`config.mk`:
```
export PLATFORM = asap7
export DESIGN_NAME = back_vram_arbiter
export DESIGN_NICKNAME = d
export VERILOG_FILES = /design/src/rtl/vram_pkg.sv /design/src/rtl/strobe_timer.sv /design/src/rtl/back_vram_arbiter.sv
export SDC_FILE = /design/constraint.sdc
export NUM_CORES = 1
export LEC_CHECK = 0
export ABC_AREA = 1
export BUFFER_PORTS_ARGS = -buffer_cell BUFx2_ASAP7_75t_R
export CAP_MARGIN = 40
export CORE_AREA = 1 1 11.9 8.8
export CORNER = TC
export DETAILED_ROUTE_END_ITERATION = 16
export DIE_AREA = 0 0 12.9 9.8
export GPL_TIMING_DRIVEN = 0
export HOLD_SLACK_MARGIN = 15.0
export PLACE_DENSITY = 0.77
export SYNTH_ARGS = -nofsm -noshare
export SYNTH_HDL_FRONTEND = slang
export SYNTH_SLANG_ARGS = --single-unit
```
`constraint.sdc`:
```
# times in ps, capacitances in fF
create_clock -name clk -period 305 [get_ports clk]
set_input_delay 61 -clock clk [delete_from_list [all_inputs] [get_ports clk]]
set_output_delay 61 -clock clk [all_outputs]
set_load 1 [all_outputs]
```
`src/rtl/vram_pkg.sv`:
```
// vram_pkg: shared widths, timing defaults and FSM encoding for the back VRAM arbiter
package vram_pkg;
  localparam int VRAM_AW = 13;
  localparam int VRAM_DW = 8;
  localparam int DEF_ACCESS_CYCLES = 2;
  localparam int DEF_MAX_BURST = 8;
  localparam logic [2:0] IDLE     = 3'd0;
  localparam logic [2:0] RD_PULSE = 3'd1;
  localparam logic [2:0] RD_DONE  = 3'd2;
  localparam logic [2:0] WR_SETUP = 3'd3;
  localparam logic [2:0] WR_PULSE = 3'd4;
  localparam logic [2:0] WR_HOLD  = 3'd5;
  typedef enum logic {OWN_CPY = 1'b0, OWN_CPU = 1'b1} owner_t;
  function automatic logic [7:0] sat_inc(input logic [7:0] v, input logic [7:0] lim);
    return (v >= lim) ? lim : v + 8'd1;
  endfunction
endpackage

```
`src/rtl/strobe_timer.sv`:
```
// strobe_timer: down-counter timing the SRAM strobe width; done marks the last strobe cycle
module strobe_timer (
  input  logic       clk,
  input  logic       clr_n,
  input  logic       load,
  input  logic [3:0] load_val,
  output logic       done
);
  logic [3:0] cnt;
  always_ff @(posedge clk)
    if (!clr_n) cnt <= '0;
    else if (load) cnt <= load_val;
    else if (cnt != 4'd0) cnt <= cnt - 4'd1;
  assign done = cnt == 4'd1;
endmodule

```
`src/rtl/back_vram_arbiter.sv`:
```
// back_vram_arbiter: shares the back VRAM SRAM between the CPU and the buffer copier
module back_vram_arbiter
  import vram_pkg::*;
#(
  parameter int ACCESS_CYCLES = DEF_ACCESS_CYCLES,
  parameter int MAX_BURST     = DEF_MAX_BURST
) (
  input  logic                clk,
  input  logic                rst_n,
  input  logic                cpu_req,
  input  logic                cpu_we,
  input  logic [VRAM_AW-1:0]  cpu_addr,
  input  logic [VRAM_DW-1:0]  cpu_wdata,
  output logic                cpu_ack,
  output logic [VRAM_DW-1:0]  cpu_rdata,
  input  logic                cpy_req,
  input  logic [VRAM_AW-1:0]  cpy_addr,
  output logic                cpy_ack,
  output logic [VRAM_DW-1:0]  cpy_rdata,
  output logic [VRAM_AW-1:0]  vram_addr,
  output logic [VRAM_DW-1:0]  vram_dout,
  output logic                vram_dout_oe,
  input  logic [VRAM_DW-1:0]  vram_din,
  output logic                vram_rd_low,
  output logic                vram_wr_low,
  output logic                busy
);
  localparam logic [7:0] MB = 8'(MAX_BURST);
  localparam logic [3:0] AC = 4'(ACCESS_CYCLES);
  logic [2:0] state;
  logic [7:0] burst_cnt;
  owner_t     owner;
  logic       grant_cpy, grant_cpu, load, done;
  // the copier wins ties until its burst allowance is spent, so the CPU is never starved
  always_comb begin
    grant_cpy = state == IDLE && cpy_req && !(cpu_req && burst_cnt == MB);
    grant_cpu = state == IDLE && cpu_req && !grant_cpy;
    load      = grant_cpy || (grant_cpu && !cpu_we) || state == WR_SETUP;
  end
  strobe_timer u_timer (
    .clk      (clk),
    .clr_n    (rst_n),
    .load     (load),
    .load_val (AC),
    .done     (done)
  );
  always_ff @(posedge clk)
    if (!rst_n) begin
      state     <= IDLE;
      burst_cnt <= '0;
      owner     <= OWN_CPY;
      vram_addr <= '0;
      vram_dout <= '0;
      cpu_rdata <= '0;
      cpy_rdata <= '0;
    end else begin
      case (state)
        IDLE:
          if (grant_cpy) begin
            state     <= RD_PULSE;
            owner     <= OWN_CPY;
            vram_addr <= cpy_addr;
            burst_cnt <= sat_inc(burst_cnt, MB);
          end else if (grant_cpu) begin
            state     <= cpu_we ? WR_SETUP : RD_PULSE;
            owner     <= OWN_CPU;
            vram_addr <= cpu_addr;
            burst_cnt <= '0;
            if (cpu_we) vram_dout <= cpu_wdata;
          end else if (!cpy_req) burst_cnt <= '0;
        RD_PULSE:
          if (done) begin
            state <= RD_DONE;
            if (owner == OWN_CPU) cpu_rdata <= vram_din;
            else cpy_rdata <= vram_din;
          end
        WR_SETUP: state <= WR_PULSE;
        WR_PULSE: if (done) state <= WR_HOLD;
        default:  state <= IDLE;
      endcase
    end
  assign busy         = state != IDLE;
  assign vram_rd_low  = state != RD_PULSE;
  assign vram_wr_low  = state != WR_PULSE;
  assign vram_dout_oe = state == WR_SETUP || state == WR_PULSE || state == WR_HOLD;
  assign cpu_ack      = state == WR_HOLD || (state == RD_DONE && owner == OWN_CPU);
  assign cpy_ack      = state == RD_DONE && owner == OWN_CPY;
endmodule

```
==> out/metrics.yaml, run 1 <==
setup_path:
  cp_max_fo: 7
  worstSetupPathType: "reg2out"
  start_kind: "flip-flop"
  cp.required_ps: 244
  reg2reg_depth: 8
  arrival_ps: 234
  crit_buf_inv: 3
  critical-path-top-delay-family: "flip-flops"
  end_kind: "primary output"
  cp_cell_sequence: "INVx2 -> NOR2x2 -> INVx6 -> BUFx2"
  path_depth: 4
  critPathSlowestCell: "DFFHQNx2"
  max_stage_delay_ps: 81
pwr:
  power_density_mw_per_mm2: 13230
  cellLeakagePower_uw: 0.04364
  ir_worst_vdd_mv: 5.121
detailed_routing:
  vias: 2983
  antenna_left: 0
  drcViolationCount: 0
  wire_per_inst_um: 1.610
  wirelength_um: 776
  drt_iter0_markers: 52
  vias_per_cell: 6.189
  wl_m3_um: 337
  first_pass_iters: 3
  route.m4.wl_um: 64
  wl_m2_um: 322
status:
  outcome: "complete, no violations"
worst_hold_path:
  hold_depth: 3
  hold_path_class: "in2reg"
timing:
  worst_slack_ps: 10.40
  maxSlewHeadroom: 0.6731
  final-setup-viol-count: 0
  rsz0062_at_grt: "false"
  hold_viol: 0
  setup_tns_ps: 0
  fin_crit_sh: 0.9659
  maxSlewViolCount: 0
  worst_pin_slew_ps: 104.6
  fmax_mhz: 3394
  fin_crit_ps: 294.6
  finalClockSkew_ps: 4.594
placement:
  gp_congestion: 0.5716
  placed_cells: 472
  preCtsSetupSlack_ps: 32.22
  hpwlAfterDp_um: 626.7
  portBuffers: 88
yosys:
  netlist_instances: 328
  ys_ff_latch: 49
  synth_area_leaders: "DFFHQNx1, NOR2x1, OAI21x1"
  yosysMostFrequentCell: "INVx1"
  synth_warnings: 1
  syn-num-nets: 375
  yosysUniqueCellTypes: 28
  ys_seq_area_frac: 0.3561
  synth_top_flop_cell: "DFFHQNx1"
  synth_area_leader_cell: "DFFHQNx1"
  synth_common_cells: "INVx1, DFFHQNx1, NOR2x1"
  synth_top_area_share: 0.3561
  synth.cell_area_um2: 40.12
  syn_avg_cell_area_um2: 0.1223
  async_reset_ff_frac: 0
clock_tree:
  cts_tree: "built"
  cts_sinks: 49
  worstSkewPairLatency_ps: 58
  hold_buffers: 0
  clock_path_buffers: 2
  clk_pin_slew_ps: 27
  htreeDepth: 2
  cts_buffers: 5
  root_buffer: "BUFx4"
global_routing:
  grt_max_degree: 15
  grt_pass1_wl_um: 1274
  grt_use_total: 0.07629
  first_global_vias: 2993
  gr-total-overflow: 0
floorplan:
  start_util: 0.4890
  io_pins: 90
  die_h_um: 9.800
  core_um2: 82.06
  die_x_um: 12.90
  dieArea_um2: 126.4
  num_rows: 28
layout:
  fillers: 464
  drive_gt1_frac: 0.3991
  final_core_util: 0.5995
  final_cells: 482
  fin_nets: 472
  n_antenna_cell: 0
  syn_to_final_growth_pct: 22.60
flow_run:
  cap_viol_max_count: 0
[timing repair]
action	in CTS	in global routing
endpoints found under the setup margin	1	1
pin swaps	0	1
setup buffers	1	1
resized for setup	0	2
[logic make-up (layout without fill, tap and decap cells)]
logic type / count (synthesis) / count (layout) / share of synthesized area
AO/OA/AOI/OAI: 93 / 93 / 0.2525
XOR/XNOR: 1 / 1 / 0.003997
buffers and inverters: 76 / 174 / 0.1112
flip-flops: 49 / 49 / 0.3561
AND/OR/NAND/NOR: 109 / 109 / 0.2762
[state kept, by name, summed over array words and instances (netlist names)]
register / flops
vram_dout: 8
u_timer.cnt: 4
state: 3
owner: 1
cpy_rdata: 8
burst_cnt: 4
vram_addr: 13
cpu_rdata: 8
[worst register-to-register path, stage by stage (launching register included)]
cell and delay (ps):
DFFHQNx2 77, INVx2 21, NOR2x2 34, INVx6 16
NOR2x2 27, INVx5 19, BUFx12f 23, AO21x1 27
AOI21x1 14
[layout by cell type, fill, tap and decap left out, types with 5 or more instances in the layout]
cell / synthesis / final
BUFx2: 6 / 95
INVx1: 55 / 55
DFFHQNx1: 49 / 48
NOR2x1: 39 / 38
OAI21x1: 28 / 28
AOI21x1: 27 / 27
OA21x2: 21 / 21
AND2x2: 19 / 19
AND3x1: 18 / 18
AO21x1: 16 / 16
NAND2x1: 8 / 8
NAND3x1: 8 / 8
NOR3x1: 6 / 6
BUFx3: 4 / 6
NAND2x2: 5 / 5
BUFx4: 0 / 5
[cell type report]
cell class | instances | area [µm²] | share of cell area
clock inverter | 1 | 0.07290 | 0.001482
inverter | 61 | 2.887 | 0.05868
multi-input combinational | 203 | 21.43 | 0.4357
clock buffer | 7 | 0.6998 | 0.01423
sequential | 49 | 14.30 | 0.2908
tap | 56 | 1.633 | 0.03320
timing repair buffer | 90 | 6.590 | 0.1340
buffer | 15 | 1.575 | 0.03201
[stage by stage]
step                hold slack, ps  area (µm²)  total power (µW)
finish                       23.92       49.19             650.7
global route                 22.88       49.19             673.3
CTS                          23.42       49.03             650.3
detailed placement           64.22       48.17             554.4
global placement             63.06       48.17             551.4
floorplan                    64.51       40.12             491.3
[final timing paths]
kind                              startpoint      endpoint  slack (ps)
worst min register to register  vram_dout[0]  vram_dout[0]          64
worst max register to register      state[2]  vram_addr[6]          34
worst min-delay path             vram_din[1]  cpu_rdata[1]          24
worst max-delay path                state[2]          busy          10
[metal layers]
layer | up-vias | global-route usage | share of wire
M5 | 0 | 0.03448 | 0.067
M3 | 147 | 0.1390 | 0.43
M7 | - | 0 | 0
M4 | 69 | 0.03146 | 0.082
M2 | 1536 | 0.1706 | 0.41
M6 | 0 | 0 | 0
M1 | 1231 | - | -
[power breakdown]
part | total [µW] | switching (µW) | internal, µW
Combinational | 290 | 165 | 125
Clock | 101 | 60.7 | 40.4
Sequential | 260 | 21.1 | 238
(Power assumes the default switching activity.)
==> inputs of run 2 (changes only) <==
==> constraint.sdc (replaced) <==
# times in ps, capacitances in fF
create_clock -name clk -period 356 [get_ports clk]
set_input_delay 71.2 -clock clk [delete_from_list [all_inputs] [get_ports clk]]
set_output_delay 71.2 -clock clk [all_outputs]
set_load 1 [all_outputs]
==> run 2 against run 1 <==
  * Setup slack improved by 32 ps
  * Critical path depth did not move
  * Global-route usage barely moved
  * Clock skew rose by 0.64 ps
  * Highest routed layer unchanged
==> out/metrics.yaml, run 2 (synthesis results as in run 1) <==
global_routing:
  use_m3: 0.1383
  first_global_vias: 2983
  use_m4: 0.03146
  grt_max_degree: 15
  use_m2: 0.1703
  grt_pass1_wl_um: 1270
  top_usage_layer: "M2"
  grt_use_total: 0.07607
  gr-total-overflow: 0
detailed_routing:
  vias: 2951
  first_pass_iters: 3
  route.m4.wl_um: 65
  antenna_left: 0
  drcViolationCount: 0
  wire_per_inst_um: 1.613
  wl_m2_um: 321
  drt_iter0_markers: 47
  wirelength_um: 774
  vias_per_cell: 6.148
  wl_m3_um: 333
clock_tree:
  htreeDepth: 2
  root_buffer: "BUFx4"
  hold_buffers: 0
  cts_sinks: 49
  clk_pin_slew_ps: 27
  cts_buffers: 5
  clock_path_buffers: 2
  cts_tree: "built"
  postCtsResizedCells: 0
  worstSkewPairLatency_ps: 59
  post-cts-setup-buffers: 0
layout:
  drive_gt1_frac: 0.3915
  top_register: "vram_addr"
  final_common_cell: "BUFx2"
  syn_to_final_growth_pct: 21.98
  largest_register_ffs: 13
  mostFrequentLayoutCells: "BUFx2, INVx1, DFFHQNx1"
  n_antenna_cell: 0
  fin_nets: 470
floorplan:
  die_x_um: 12.90
  num_rows: 28
  start_util: 0.4890
  die_h_um: 9.800
  core_um2: 82.06
  dieArea_um2: 126.4
  io_pins: 90
timing:
  setup_tns_ps: 0
  maxSlewViolCount: 0
  fin_crit_ps: 313.7
  hold_slack_ps: 34.25
  fin_crit_sh: 0.8811
  fmax_mhz: 3188
  hold_viol: 0
  maxSlewHeadroom: 0.6730
  worst_pin_slew_ps: 104.6
  finalClockSkew_ps: 5.233
  rsz0062_at_grt: "false"
  final-setup-viol-count: 0
  worst_slack_ps: 42.31
pwr:
  ir_worst_vdd_mv: 4.295
  power_density_mw_per_mm2: 11290
  cellLeakagePower_uw: 0.04325
setup_path:
  start_kind: "flip-flop"
  worstSetupPathType: "reg2out"
  cp_max_fo: 4
  end_kind: "primary output"
  arrival_ps: 242
  cp.required_ps: 285
worst_hold_path:
  hold_path_class: "in2reg"
placement:
  gp_congestion: 0.5716
  hpwlAfterDp_um: 626.7
  portBuffers: 88
  preCtsSetupSlack_ps: 78.79
status:
  outcome: "complete, no violations"
flow_run:
  cap_viol_max_count: 0
[run 2: cell types whose count changed in the layout (fill, tap and decap cells not counted), sizes merged]
| cell | previous run | this run |
|---|---|---|
| BUF | 112 | 110 |
[run 2: cell type report]
cell class	count	area [µm²]
plain buffers	15	1.575
clock buffers	7	0.6998
clock inverters	1	0.07290
fillers	463	33.11
inverters	61	2.887
multi-input cells	203	21.37
flip-flops and latches	49	14.29
well taps	56	1.633
repair buffers	88	6.415
[run 2: per-layer routing]
layer | up-vias | part of all wire
M2 | 1513 | 0.41
M6 | 0 | 0
M7 | - | 0
M1 | 1227 | -
M5 | 0 | 0.067
M4 | 69 | 0.084
M3 | 142 | 0.43
[run 2: per-stage QoR]
step,cells,area [µm²],power [µW],util
finish,480,48.95,552.6,0.5965
global route,480,48.95,572.1,0.5965
CTS,480,48.95,555.9,0.5965
global placement,472,48.17,472.4,0.5871
floorplan,328,40.12,420.9,-
detailed placement,472,48.17,475.0,0.5871
[run 2: critical path, stage by stage, from the launching register on]
cell and delay (ps):
DFFHQNx1 72, NAND2x2 30, NOR2x1 26, OR3x1 35
BUFx2 21
[run 2: worst paths after layout]
| kind | from | endpoint | slack (ps) | cells past startpoint |
|---|---|---|---|---|
| max | state[1] | vram_dout_oe | 42 | 4 |
| min | vram_din[1] | cpu_rdata[1] | 34 | 3 |
| max reg2reg | state[2] | vram_addr[6] | 82 | 8 |
| min reg2reg | vram_dout[0] | vram_dout[0] | 64 | 3 |
[run 2: power by group]
group | internal (µW) | switching (µW)
clock network | 34.6 | 52.1
logic | 104 | 139
registers | 204 | 18.3
total | 343 | 209
